[src/rtl/uart_avms_host.sv]
// uart_avms_host
// Avalon-MM master in front of uart_core. TX bytes from a valid/ready stream
// are buffered in a small FIFO and written to TXDATA after a successful
// STATUS poll. A level IRQ from uart_core triggers a RXDATA read; the byte is
// then held on a valid/ready output stream until the consumer takes it.
// Every Avalon strobe lasts one cycle. Address, byteenable and writedata are
// registered together with the strobe.
`timescale 1ns/1ps

module uart_avms_host #(
    parameter int unsigned FIFO_DEPTH  = 16,
    parameter int unsigned POLL_GAP    = 3,
    parameter logic [3:0]  ADDR_TXDATA = 4'h0,
    parameter logic [3:0]  ADDR_STATUS = 4'h1,
    parameter logic [3:0]  ADDR_RXDATA = 4'h2
) (
    input  logic                          clk_i,
    input  logic                          arst_n_i,
    input  logic [7:0]                    tx_data_i,
    input  logic                          tx_valid_i,
    output logic                          tx_ready_o,
    output logic [7:0]                    rx_data_o,
    output logic                          rx_valid_o,
    input  logic                          rx_ready_i,
    input  logic                          irq_i,
    output logic [3:0]                    avm_address_o,
    output logic                          avm_byteenable_o,
    output logic                          avm_read_o,
    output logic                          avm_write_o,
    output logic [7:0]                    avm_writedata_o,
    input  logic [7:0]                    avm_readdata_i,
    output logic [$clog2(FIFO_DEPTH):0]   tx_level_o
);

    localparam int unsigned AW = $clog2(FIFO_DEPTH);
    localparam int unsigned LW = AW + 1;
    localparam int unsigned GW = (POLL_GAP > 1) ? $clog2(POLL_GAP) : 1;
    localparam logic [GW-1:0] GAP_LAST = (POLL_GAP > 0) ? GW'(POLL_GAP - 1) : '0;
    localparam logic [LW-1:0] LVL_FULL = LW'(FIFO_DEPTH);

    typedef enum logic [2:0] {
        IDLE   = 3'd0,
        GAP    = 3'd1,
        ST_RD  = 3'd2,
        ST_CAP = 3'd3,
        TX_WR  = 3'd4,
        RX_RD  = 3'd5,
        RX_CAP = 3'd6
    } state_t;

    // FIFO storage and pointers
    logic [7:0]    r_mem [FIFO_DEPTH];
    logic [AW-1:0] r_wr_ptr;
    logic [AW-1:0] r_rd_ptr;
    logic [LW-1:0] r_level;
    logic          r_tx_ready;

    // Control and registered Avalon / RX stream outputs
    state_t        r_state;
    logic [GW-1:0] r_gap_cnt;
    logic [7:0]    r_rx_data;
    logic          r_rx_valid;
    logic [3:0]    r_avm_address;
    logic          r_avm_be;
    logic          r_avm_read;
    logic          r_avm_write;
    logic [7:0]    r_avm_wdata;

    logic          w_push;
    logic          w_pop;
    logic          w_fifo_empty;
    logic          w_irq_take;
    logic [LW-1:0] w_level_nxt;
    logic [7:0]    w_head;

    assign w_push       = tx_valid_i & r_tx_ready;
    assign w_pop        = (r_state == TX_WR);
    assign w_fifo_empty = (r_level == '0);
    // The RX slot must be free before another byte is pulled from uart_core
    assign w_irq_take   = irq_i & ~r_rx_valid;
    assign w_head       = r_mem[r_rd_ptr];

    // Next FIFO occupancy; a push and a pop in the same cycle cancel out
    always_comb begin
        w_level_nxt = r_level;
        case ({w_push, w_pop})
            2'b10:   w_level_nxt = r_level + LW'(1);
            2'b01:   w_level_nxt = r_level - LW'(1);
            default: w_level_nxt = r_level;
        endcase
    end

    // FIFO data array; contents are don't-care until written
    always_ff @(posedge clk_i) begin
        if (w_push) begin
            r_mem[r_wr_ptr] <= tx_data_i;
        end
    end

    // FIFO pointers, level and registered ready (pointers wrap naturally)
    always_ff @(posedge clk_i or negedge arst_n_i) begin
        if (!arst_n_i) begin
            r_wr_ptr   <= '0;
            r_rd_ptr   <= '0;
            r_level    <= '0;
            r_tx_ready <= 1'b0;
        end else begin
            if (w_push) begin
                r_wr_ptr <= r_wr_ptr + AW'(1);
            end
            if (w_pop) begin
                r_rd_ptr <= r_rd_ptr + AW'(1);
            end
            r_level    <= w_level_nxt;
            r_tx_ready <= (w_level_nxt != LVL_FULL);
        end
    end

    // Bus sequencer: strobes are registered on entry to ST_RD / TX_WR / RX_RD
    always_ff @(posedge clk_i or negedge arst_n_i) begin
        if (!arst_n_i) begin
            r_state       <= IDLE;
            r_gap_cnt     <= '0;
            r_rx_data     <= 8'h00;
            r_rx_valid    <= 1'b0;
            r_avm_address <= ADDR_STATUS;
            r_avm_be      <= 1'b0;
            r_avm_read    <= 1'b0;
            r_avm_write   <= 1'b0;
            r_avm_wdata   <= 8'h00;
        end else begin
            r_avm_read  <= 1'b0;
            r_avm_write <= 1'b0;
            r_avm_be    <= 1'b0;

            if (r_rx_valid && rx_ready_i) begin
                r_rx_valid <= 1'b0;
            end

            case (r_state)
                IDLE: begin
                    if (w_irq_take) begin
                        r_state       <= RX_RD;
                        r_avm_read    <= 1'b1;
                        r_avm_be      <= 1'b1;
                        r_avm_address <= ADDR_RXDATA;
                    end else if (!w_fifo_empty) begin
                        if (POLL_GAP == 0) begin
                            r_state       <= ST_RD;
                            r_avm_read    <= 1'b1;
                            r_avm_be      <= 1'b1;
                            r_avm_address <= ADDR_STATUS;
                        end else begin
                            r_state   <= GAP;
                            r_gap_cnt <= '0;
                        end
                    end else begin
                        r_state <= IDLE;
                    end
                end
                GAP: begin
                    if (w_irq_take) begin
                        r_state       <= RX_RD;
                        r_gap_cnt     <= '0;
                        r_avm_read    <= 1'b1;
                        r_avm_be      <= 1'b1;
                        r_avm_address <= ADDR_RXDATA;
                    end else if (r_gap_cnt == GAP_LAST) begin
                        r_state       <= ST_RD;
                        r_gap_cnt     <= '0;
                        r_avm_read    <= 1'b1;
                        r_avm_be      <= 1'b1;
                        r_avm_address <= ADDR_STATUS;
                    end else begin
                        r_gap_cnt <= r_gap_cnt + GW'(1);
                    end
                end
                ST_RD: begin
                    r_state <= ST_CAP;
                end
                ST_CAP: begin
                    // Read data arrives one cycle after the strobe
                    if (avm_readdata_i[0]) begin
                        r_state       <= TX_WR;
                        r_avm_write   <= 1'b1;
                        r_avm_be      <= 1'b1;
                        r_avm_address <= ADDR_TXDATA;
                        r_avm_wdata   <= w_head;
                    end else begin
                        r_state <= IDLE;
                    end
                end
                TX_WR: begin
                    r_state <= IDLE;
                end
                RX_RD: begin
                    r_state <= RX_CAP;
                end
                RX_CAP: begin
                    r_rx_data  <= avm_readdata_i;
                    r_rx_valid <= 1'b1;
                    r_state    <= IDLE;
                end
                default: begin
                    r_state <= IDLE;
                end
            endcase
        end
    end

    assign tx_ready_o       = r_tx_ready;
    assign tx_level_o       = r_level;
    assign rx_data_o        = r_rx_data;
    assign rx_valid_o       = r_rx_valid;
    assign avm_address_o    = r_avm_address;
    assign avm_byteenable_o = r_avm_be;
    assign avm_read_o       = r_avm_read;
    assign avm_write_o      = r_avm_write;
    assign avm_writedata_o  = r_avm_wdata;

endmodule

[config.mk]
export PLATFORM = asap7
export DESIGN_NAME = uart_avms_host
export DESIGN_NICKNAME = d
export VERILOG_FILES = /design/src/rtl/uart_avms_host.sv
export SDC_FILE = /design/constraint.sdc
export NUM_CORES = 1
export LEC_CHECK = 0
export ABC_AREA = 1
export BUFFER_PORTS_ARGS = -buffer_cell BUFx2_ASAP7_75t_R
export CORE_MARGIN = 1
export CORE_UTILIZATION = 49
export CORNER = TC
export CTS_CLUSTER_SIZE = 14
export DETAILED_ROUTE_END_ITERATION = 7
export PLACE_DENSITY_LB_ADDON = 0.15
export SLEW_MARGIN = 25
export SYNTH_ARGS = -nofsm -noshare
export SYNTH_HDL_FRONTEND = slang
export SYNTH_SLANG_ARGS = --single-unit
[constraint.sdc]
# times in ps, capacitances in fF
create_clock -name clk_i -period 1140 [get_ports clk_i]
set_input_delay 228 -clock clk_i [delete_from_list [all_inputs] [get_ports clk_i]]
set_output_delay 228 -clock clk_i [all_outputs]
set_load 1 [all_outputs]
; Word-level counts from Yosys, hierarchy flattened
; Memory sizes are Yosys's and may differ from the RTL's. A register that Yosys moved wholly into a read port is not among the register bits.
; Cells that the tools add are included.
[classes]
eq_ne = 15
mux = 28
n_bitwise = 3
n_reduce_logical = 10
add_sub_neg = 5
[op_table]
columns = op, n
row1 = two-way mux 4 bit, 4
row2 = case mux 3 bit (5 select lines), 1
row3 = two-way mux 3 bit, 4
row4 = case mux 4 bit (3 select lines), 1
row5 = two-way mux 1 bit, 10
row6 = case mux 5 bit (2 select lines), 1
row7 = == test 3 bit (second input constant), 3
row8 = adder 4 x 1 -> 4 bit (second input constant), 2
row9 = two-way mux 2 bit, 4
row10 = inequality test 2 bit (second input constant), 4
row11 = == test 3 x 2 -> 1 bit (second input constant), 2
row12 = adder 5 x 1 -> 5 bit (second input constant), 1
row13 = zero test 5 bit, 1
row14 = inequality test 5 bit (second input constant), 1
row15 = subtractor 5 x 1 -> 5 bit (second input constant), 1
row16 = == test 2 bit (second input constant), 2
row17 = case mux 2 bit (2 select lines), 1
row18 = AND reduction 4 bit, 1
row19 = nonzero test 2 bit, 2
row20 = == test 3 x 1 -> 1 bit (second input constant), 1
row21 = zero test 3 bit, 1
row22 = inequality test 3 bit (second input constant), 1
row23 = case mux 1 bit (3 select lines), 1
row24 = AND reduction 3 bit, 1
row25 = other kinds (9), 10
[totals]
ff_bits = 35
out_inout_bits = 30
memories = 1
ram_bits = 128
[memory_table]
columns = name, words, width, read_ports, rd_clocked_by_memory_dff, write_ports, line
row1 = r_mem, 16, 8, 1, 1, 1, 52  ; logic [7:0] r_mem [FIFO_DEPTH];

; Depth between registers and ports, before layout
; Gate-level depths: netlist (run 1).
[logic_depth]
word_depth = 4
mapped_depth = 12

; Worst setup path before layout (run 1)
; OpenSTA, ideal clock, no wires.
[synth_timing]
path_type = input port to flip-flop
start = input port tx_valid_i
end = register r_tx_ready (netlist: tx_ready_o)
path_buffers = 1
required_time_ps = 1112.5
setup_slack_ps = 613.4
t_arrival_ps = 499.1
setup_time_ps = 27.5
cell_stages = 12
path_cell_list = INVx2 NOR2x2 BUFx12f NOR2x1 FAx1 INVx1 FAx1 XOR2x2 OAI21x1 NAND2x1 AOI22x1 NAND3x1
[synth_via]
elab_chain_len = 4
elab_cells_between_ends = 5
[synth_lines]
columns = item, line
row1 = from (decl), 20  ; input logic tx_valid_i,
row2 = AND 1 bit (*), 76  ; assign w_push = tx_valid_i & r_tx_ready;
row3 = == test 2 x 1 -> 1 bit / == test 2 bit (equally long branches), 86  ; case ({w_push, w_pop})
row4 = case mux 5 bit (2 select lines) (*), 86
row5 = inequality test 5 bit (*), 115  ; r_tx_ready <= (w_level_nxt != LVL_FULL);
row6 = to (signal assigned), 115
row7 = to (decl), 56  ; logic r_tx_ready;
; Every way passes the cells marked *; elsewhere a longest branch is shown, timed or not.
; A chain may end at the register's enable or synchronous reset.

; Worst setup path in the final report (run 1)
; Ends and elaborated chain as after synthesis.

==> results of run 1 <==
[synthesized netlist by cell type, drive strengths merged]
cell       number  area [um2]
FA              2       0.408
AOI22           1       0.146
NOR3            1       0.160
NAND2          47        4.40
AND4            1       0.102
BUF            75        9.35
AND3           26        2.64
OR4             1       0.102
DFFASRHQN      41        15.5
OR3            18        1.57
TIELO           1      0.0437
OAI21          15        1.75
OA21           16        1.63
NOR2          157        13.9
INV            55        2.49
TIEHI           1      0.0437
XNOR2           1       0.160
NAND3           9        1.57
AOI21          58        6.77
AND2           43        3.76
DFFHQN        128        37.3
XOR2            7        1.12
AO21          201        17.9
OAI22           1       0.146
[power breakdown]
group          internal (W)  total [W]  switching, W  leakage [nW]
clock network     0.0000796   0.000160     0.0000808          8.01
registers          0.000335   0.000405     0.0000703          36.5
logic              0.000230   0.000463      0.000233          48.0
[layout make-up]
class,count,share of cell area
clock buffers,18,0.0292
clock inverters,14,0.0266
inverters,55,0.0193
multi-input cells,605,0.447
flip-flops and latches,169,0.406
well taps,116,0.0260
tie cells,43,0.0145
repair buffers,53,0.0307
[critical path, cell delays in order]
cell and delay [ps]:
BUFx2 15, INVx2 8, NOR2x2 31, NOR2x1 49, FAx1 46, INVx1 29
FAx1 38, XNOR2x2 37, OAI21x1 11, NAND2x1 19, AOI22x1 17, NAND3x1 15
[how the worst max path moves through the flow]
stage / start / to / slack (ps) / cells after the start
CTS: tx_valid_i / tx_ready_o / 657 / 12
floorplan: tx_valid_i / tx_ready_o / 613 / 12
global placement: tx_valid_i / tx_ready_o / 572 / 12
global route: tx_valid_i / tx_ready_o / 644 / 12
detailed placement: tx_valid_i / tx_ready_o / 566 / 12
finish: tx_valid_i / tx_ready_o / 656 / 12
[metal layers]
metal,global-route usage,vias to the layer above,routed length (um)
M7,0,-,0
M6,0,0,0
M5,0.0181,0,32
M4,0.0179,34,154
M3,0.163,310,1030
M2,0.229,4157,1030
M1,-,2977,-
[stage by stage]
stage	hold WS (ps)	setup slack (ps)	power, W	util
3_5_place_dp	57.2	566	0.000874	0.498
3_3_place_gp	57.1	572	0.000873	0.498
6_report	55.8	656	0.00103	0.527
5_1_grt	57.4	644	0.00107	0.527
4_1_cts	56.7	657	0.00103	0.527
2_1_floorplan	54.8	613	0.000836	-
[logic make-up (layout without fill, tap and decap cells)]
kind of cell    Yosys count  count (layout)  synth area share
simple gates            303             303             0.229
compound gates          292             292             0.231
flops                   169             169             0.430
buf+inv                 130             140            0.0962
xor+xnor                  8               8            0.0104
fa+ha+maj                 2               2           0.00332
other cells               2              43          0.000711
[registers in the layout, indices dropped and copies added, names as in the netlist]
signal            cells
r_rd_ptr              4
rx_valid_o            1
avm_read_o            1
avm_address_o         2
r_gap_cnt             2
r_state               3
avm_byteenable_o      1
r_mem               128
tx_level_o            5
avm_write_o           1
r_wr_ptr              4
avm_writedata_o       8
tx_ready_o            1
rx_data_o             8
[cells in the final DEF, fill, tap and decap left out, types with 2 or more instances in the layout]
cell	netlist	layout
AND2x2	43	43
AND3x1	22	22
AND3x4	3	3
AO21x1	178	178
AO21x2	23	23
AOI21x1	58	58
BUFx10	0	16
BUFx2	35	48
BUFx3	9	4
CKINVDCx5p33	0	3
CKINVDCx6p67	0	2
CKINVDCx8	0	4
DFFASRHQNx1	41	41
DFFHQNx1	128	128
FAx1	2	2
INVx1	50	49
INVx2	4	5
INVx3	1	3
NAND2x1	42	42
NAND2x2	5	5
NAND3x1	8	8
NOR2x1	155	155
NOR2x2	2	2
OA21x2	16	16
OAI21x1	15	15
OR3x1	18	18
TIEHIx1	1	41
TIELOx1	1	2
XOR2x2	7	7
==> metrics.cfg, run 1 <==
[power_and_ir_drop]
leakagePower_nw = 92.5
irDropWorstVdd_uv = 2090
p_per_area_nw_per_um2 = 7910

[sta]
finalSetupViolCount = 0
slew_viol_final = 0
hold_viol_final = 0
tns_ps = 0
slew_headroom = 0.416
rsz0062_at_grt = no
finClkSkew_ps = 7.50
worst_pin_slew_ps = 187
fmax_mhz = 2070
period_share = 0.425
fin_crit_ps = 484

[layout]
drive_gt1_frac = 0.202
syn2layout_area_growth_pct = 5.77
stdcell_count = 1073
diodes = 0
fin_nets = 967
multiInputGateArea_um2 = 58.2
fill_cells = 1302
design_area_um2 = 130
regArea_um2 = 52.9

[logic_synthesis]
synth_warnings = 1
syn_avg_cell_area_um2 = 0.136
ys_ff_latch = 169
yosysSeqAreaShare = 0.430
syn_area_um2 = 123
ys_types = 36
syn-instance-count = 906

[floorplanning]
fp.dieW_um = 17.8
start_util = 0.498
io_pins = 51
die_h_um = 17.8
std_cell_rows = 58
die_area_um2 = 318
core_um2 = 247

[drt]
via_count = 7478
drt_iter0_drc = 166
drtPass1Iterations = 3
routedWlPerCell_um = 2.10
routed_wirelength_um = 2250
drc = 0
ant_nets = 0
viasPerCell = 6.97

[clocking]
clock_sinks = 169
cts_tree = done
clockBufferDepth = 2
cts_setup_buffers = 0
hold_buffers = 0
path_clk_slew_ps = 20
cts_inserted_buffers = 17
cts-root-buf = BUFx4
cts_resized = 0
h-tree-depth = 4
insertion_delay_ps = 87

[worst_setup_path]
cp-start-kind = primary input
cp_data_arrival_time_ps = 546
cp.required_ps = 1202
rr_startpoint = r_rd_ptr[0]
r2r_cells = 8
criticalPathCategory = in -> reg
r2r-end = avm_writedata_o[6]
reg2reg_slack_ps = 714
critPathMaxFanout = 11
endpoint_kind = flop

[place]
place_area_um2 = 123
dpl.hpwl_um = 1380
portBuffers = 48
gp_congestion = 0.542
place_inst = 1041

[min_path]
min_to = avm_address_o[0]
hp-class = reg -> reg
holdPathStages = 1
hold_start = avm_address_o[0]

[grt]
grtUsageTotal = 0.0871
grt_pass1_vias = 6718
grt_max_degree = 67
grt_pass1_wl_um = 3540
overflow = 0

[job]
maxCapViolations = 0

[run_status]
outcome = completed

(Power assumes the default switching activity.)
==> inputs of run 2 (changes only) <==
- clock period: 1140 -> 500 ps (I/O delays scaled with it)
==> run 2 against run 1 <==
Against the previous run:
- first-iteration DRC count decreased by 7.2%
- register-to-register slack got worse by 630 ps
- clock power is 140% higher
- final cell count rose by 0.19%
- worst hold slack worse by 21 ps
- combinational power increased by 130%
- largest cell class unchanged
- largest power group unchanged
==> metrics.cfg, run 2 (synthesis results as in run 1) <==
[layout]
syn2layout_area_growth_pct = 6.20
regMostFlops = r_mem
largest_register_ffs = 128
diodes = 0
drive_gt1_frac = 0.203
final_core_util = 0.529
final_common_cell = AO21x1
final_cell_mix = AO21x1 (178), NOR2x1 (155), DFFHQNx1 (128)
design_area_um2 = 131
fin_nets = 969

[worst_setup_path]
path_common_cell = FAx1
criticalPathCategory = reg -> reg
cp_top_family = simple AND/OR/NAND/NOR gates
critPathMaxFanout = 8
crit_buf_inv = 2
cp.required_ps = 569
r2r-end = tx_ready_o
rr_startpoint = r_state[2]
path_cells = INVx3 > NAND3x2 > NOR2x1 > FAx1 > INVx1 > FAx1 > XNOR2x2 > OAI21x1 > NAND2x1 > AOI22x1 > NAND3x1
slowest_delay_ps = 95
r2r_cells = 11
cp_data_arrival_time_ps = 484
reg2reg_slack_ps = 86
cp-start-kind = flop
endpoint_kind = flop
critical-path-slowest-cell = DFFASRHQNx1

[min_path]
hold_start = avm_readdata_i[6]
min_to = rx_data_o[6]
hp-class = in -> reg
holdPathStages = 2

[floorplanning]
start_util = 0.498
io_pins = 51
core_um2 = 247
fp.dieW_um = 17.8
die_area_um2 = 318
std_cell_rows = 58
die_h_um = 17.8

[drt]
routedWlPerCell_um = 2.08
drt_iter0_drc = 154
drtPass1Iterations = 3
routed_wirelength_um = 2240
m2Wirelength_um = 1010
route.m4.wl_um = 183
wl_m3_um = 1010
drc = 0
via_count = 7470
ant_nets = 0
viasPerCell = 6.95

[clocking]
cts_inserted_buffers = 17
hold_buffers = 0
cts_tree = done
cts-root-buf = BUFx4
cts_resized = 0
path_clk_slew_ps = 19
clockBufferDepth = 2
cts_setup_buffers = 0
insertion_delay_ps = 86
h-tree-depth = 4
clock_sinks = 169

[sta]
hold_viol_final = 0
finClkSkew_ps = 6.48
tns_ps = 0
slew_viol_final = 0
finalSetupViolCount = 0
period_share = 0.829
fin_crit_ps = 414
fmax_mhz = 2410
hold_ws_ps = 35.1
slew_headroom = 0.392
rsz0062_at_grt = no
worst_pin_slew_ps = 195

[run_status]
outcome = completed

[grt]
grt_max_degree = 66
grtUsageTotal = 0.0865
grt_pass1_wl_um = 3520
grt_pass1_vias = 6593
overflow = 0

[job]
maxCapViolations = 0

[power_and_ir_drop]
leakagePower_nw = 93.4
internal_power_w = 0.00149
irDropWorstVdd_uv = 5270
p_seq_frac = 0.391
p_sw_frac = 0.369
p_total_w = 0.00236
power_switching_w = 0.000871
clkPwrFrac = 0.163
p_comb_frac = 0.446
p_per_area_nw_per_um2 = 18100

[place]
dpl.hpwl_um = 1400
gp_congestion = 0.547
portBuffers = 48
place_area_um2 = 123

==> run 2: cell types whose count changed in the layout (fill, tap and decap cells not counted) <==
cell          previous run  this run
INVx3                    3         2
BUFx24                   1         2
CKINVDCx6p67             2         3
CKINVDCx5p33             3         2
INVx5                    1         2
BUFx3                    4         6
INVx8                    1         0
==> run 2: power by group through the flow <==
stage	clock, W	combinational (W)	sequential [W]
after floorplan	0	0.000997	0.000909
after CTS	0.000387	0.00106	0.000926
final	0.000384	0.00105	0.000924
after global routing	0.000401	0.00111	0.000938
after detailed placement	0	0.00106	0.000940
after global placement	0	0.00105	0.000940
==> run 2: through the flow <==
step                worst slack, ps  instances
floorplan                       101        947
global placement               85.9       1043
detailed placement             78.2       1043
CTS                            84.5       1075
global route                   66.9       1075
finish                         85.5       1075
==> run 2: routing by layer <==
metal	up-vias	track usage	part of all wire
M1	2981	-	-
M2	4143	0.224	0.45
M3	306	0.161	0.45
M4	40	0.0224	0.082
M5	0	0.0181	0.016
M6	0	0	0
M7	-	0	0
==> run 2: worst max path at each step <==
stage	from	endpoint	slack (ps)	cells past startpoint
after floorplan	tx_valid_i	tx_ready_o	101	12
after global placement	r_state[2]	tx_ready_o	86	11
after detailed placement	r_state[2]	tx_ready_o	78	11
after CTS	r_state[2]	tx_ready_o	85	11
after global routing	r_state[2]	tx_ready_o	67	11
final	r_state[2]	tx_ready_o	86	11
==> run 2: final cells by class <==
type / instances / area, um2
clock inverter: 13 / 3.37
fill: 1320 / 116
clock buffer: 19 / 4.24
inverter: 55 / 2.51
tap: 116 / 3.38
multi-input combinational: 605 / 58.2
tie: 43 / 1.88
timing repair buffer: 55 / 4.17
sequential: 169 / 52.9
==> inputs of run 3 (changes only) <==
- ABC_AREA: 1 -> 0
- clock period: 500 -> 395 ps (I/O delays scaled with it)
==> run 3 against run 2 <==
Against the previous run:
- sequential share of layout area rose by 1.6 points
- synthesized area fell by 5.7%
- non-clock buffer count rose by 8
- die area fell by 5.1%
- critical path depth fell by 3
- combinational power rose by 13%
- largest cell class unchanged
==> metrics.cfg, run 3 <==
[clocking]
path_clk_slew_ps = 18
clock_sinks = 169
clockBufferDepth = 2
hold_buffers = 0
h-tree-depth = 4
insertion_delay_ps = 85
cts_setup_buffers = 0
cts-root-buf = BUFx4
cts_resized = 0
cts_inserted_buffers = 17
cts_tree = done

[power_and_ir_drop]
p_per_area_nw_per_um2 = 22100
leakagePower_nw = 98.2
irDropWorstVdd_uv = 6020

[sta]
worst_pin_slew_ps = 201
finalSetupViolCount = 0
finClkSkew_ps = 6.02
rsz0062_at_grt = no
slew_headroom = 0.372
slew_viol_final = 0
period_share = 0.884
fin_crit_ps = 349
tns_ps = 0
hold_viol_final = 0
fmax_mhz = 2860

[drt]
drtPass1Iterations = 4
m2Wirelength_um = 934
drc = 0
route.m4.wl_um = 170
ant_nets = 0
viasPerCell = 7.15
wl_m3_um = 1120
drt_iter0_drc = 152
via_count = 7485
routedWlPerCell_um = 2.17
routed_wirelength_um = 2270

[worst_setup_path]
criticalPathCategory = reg -> reg
endpoint_kind = flop
cp-start-kind = flop
critPathMaxFanout = 10
cp_data_arrival_time_ps = 418
cp.required_ps = 464
reg2reg_slack_ps = 46

[logic_synthesis]
netlist_top_cells_count = DFFHQNx1 (128), AO21x1 (116), NAND2x1 (100)
yosysMostFrequentCell = DFFHQNx1
syn-instance-count = 864
synth_top_area_share = 0.322
async_flop_share = 0.243
synth_warnings = 1
syn_avg_cell_area_um2 = 0.134
syn_area_um2 = 116
yosysSeqAreaShare = 0.456
synth_area_leaders = DFFHQNx1 (32%), DFFASRHQNx1 (13%), AO21x1 (8.8%), NAND2x1 (7.5%), OA21x2 (6.7%)
ys_ff_latch = 169
synth_flop_cell = DFFHQNx1
ys_types = 35
yosysTopAreaCell = DFFHQNx1

[place]
dpl.hpwl_um = 1570
gp_congestion = 0.611
portBuffers = 48
place_area_um2 = 120

[layout]
largest_register_ffs = 128
final_common_cell = DFFHQNx1
fin_nets = 947
regArea_um2 = 52.9
syn2layout_area_growth_pct = 8.41
multiInputGateArea_um2 = 54.2
diodes = 0
fill_cells = 1156
drive_gt1_frac = 0.294
regMostFlops = r_mem
design_area_um2 = 126
final_cell_mix = DFFHQNx1 (128), AO21x1 (116), NAND2x1 (100)

[min_path]
hp-class = in -> async

[grt]
grt_max_degree = 51
grt_pass1_wl_um = 3510
overflow = 0
grt_pass1_vias = 6733
grtUsageTotal = 0.0922

[run_status]
outcome = completed

[floorplanning]
die_area_um2 = 302
die_h_um = 17.4
io_pins = 51
fp.dieW_um = 17.4
std_cell_rows = 56
start_util = 0.500
core_um2 = 232

[job]
maxCapViolations = 0

## run 3: path summary, 6_finish.rpt
check                                   from             to  cells after the start
hold / removal                      arst_n_i  tx_level_o[1]                      1
max in group asynchronous           arst_n_i    r_rd_ptr[2]                      2
setup / recovery                  tx_ready_o     tx_ready_o                      8
hold reg to reg                  r_mem[7][4]    r_mem[7][4]                      1
min in group clk_i         avm_readdata_i[3]   rx_data_o[3]                      2
setup reg to reg                  tx_ready_o     tx_ready_o                      8
## run 3: cells by family (layout without fill, tap and decap cells)
group	Yosys count	count (layout)	synth area share
and+or+nand+nor	308	308	0.237
buffers and inverters	130	160	0.0762
adders and majority gates	2	2	0.00352
AOI/OAI and AO/OA	243	243	0.213
other	2	43	0.000754
DFF	169	169	0.456
xor gates and xnor gates	10	10	0.0140
## run 3: cell type report
class                           count  share of cell area
Multi-Input combinational cell    563               0.431
Sequential cell                   169               0.421
Clock buffer                       27              0.0429
Timing Repair Buffer               63              0.0387
Tap cell                          112              0.0260
Inverter                           67              0.0241
Tie cell                           43              0.0150
Clock inverter                      3             0.00186
## run 3: critical path, stage by stage, from the launching register on
cell and delay [ps]:
DFFASRHQNx1 72, INVx3 25, AOI211x1 30, FAx1 35, INVx1 22, FAx1 60, OA211x2 54, AOI22x1 15
OR3x1 19
## run 3: stage by stage
stage | std cells | hold slack, ps | power, W | setup slack, ps | utilization
after global placement | 1017 | 52.1 | 0.00231 | 33.1 | 0.518
after global routing | 1047 | 6.99 | 0.00287 | 36.9 | 0.542
final | 1047 | 8.36 | 0.00278 | 45.7 | 0.542
after floorplan | 905 | 50.3 | 0.00218 | 27.7 | -
after detailed placement | 1017 | 52.5 | 0.00232 | 27.5 | 0.518
after CTS | 1047 | 10.4 | 0.00279 | 48.1 | 0.542
## run 3: metal layers
layer,global-route usage,up-vias,part of all wire
M6,0,0,0
M2,0.222,4190,0.41
M1,-,2914,-
M4,0.0208,45,0.075
M5,0.0220,0,0.019
M3,0.185,336,0.49
M7,0,-,0
## run 3: where the power goes
group          switching, W  internal [W]
clock network      0.000185      0.000284
logic              0.000564      0.000629
registers          0.000181      0.000941
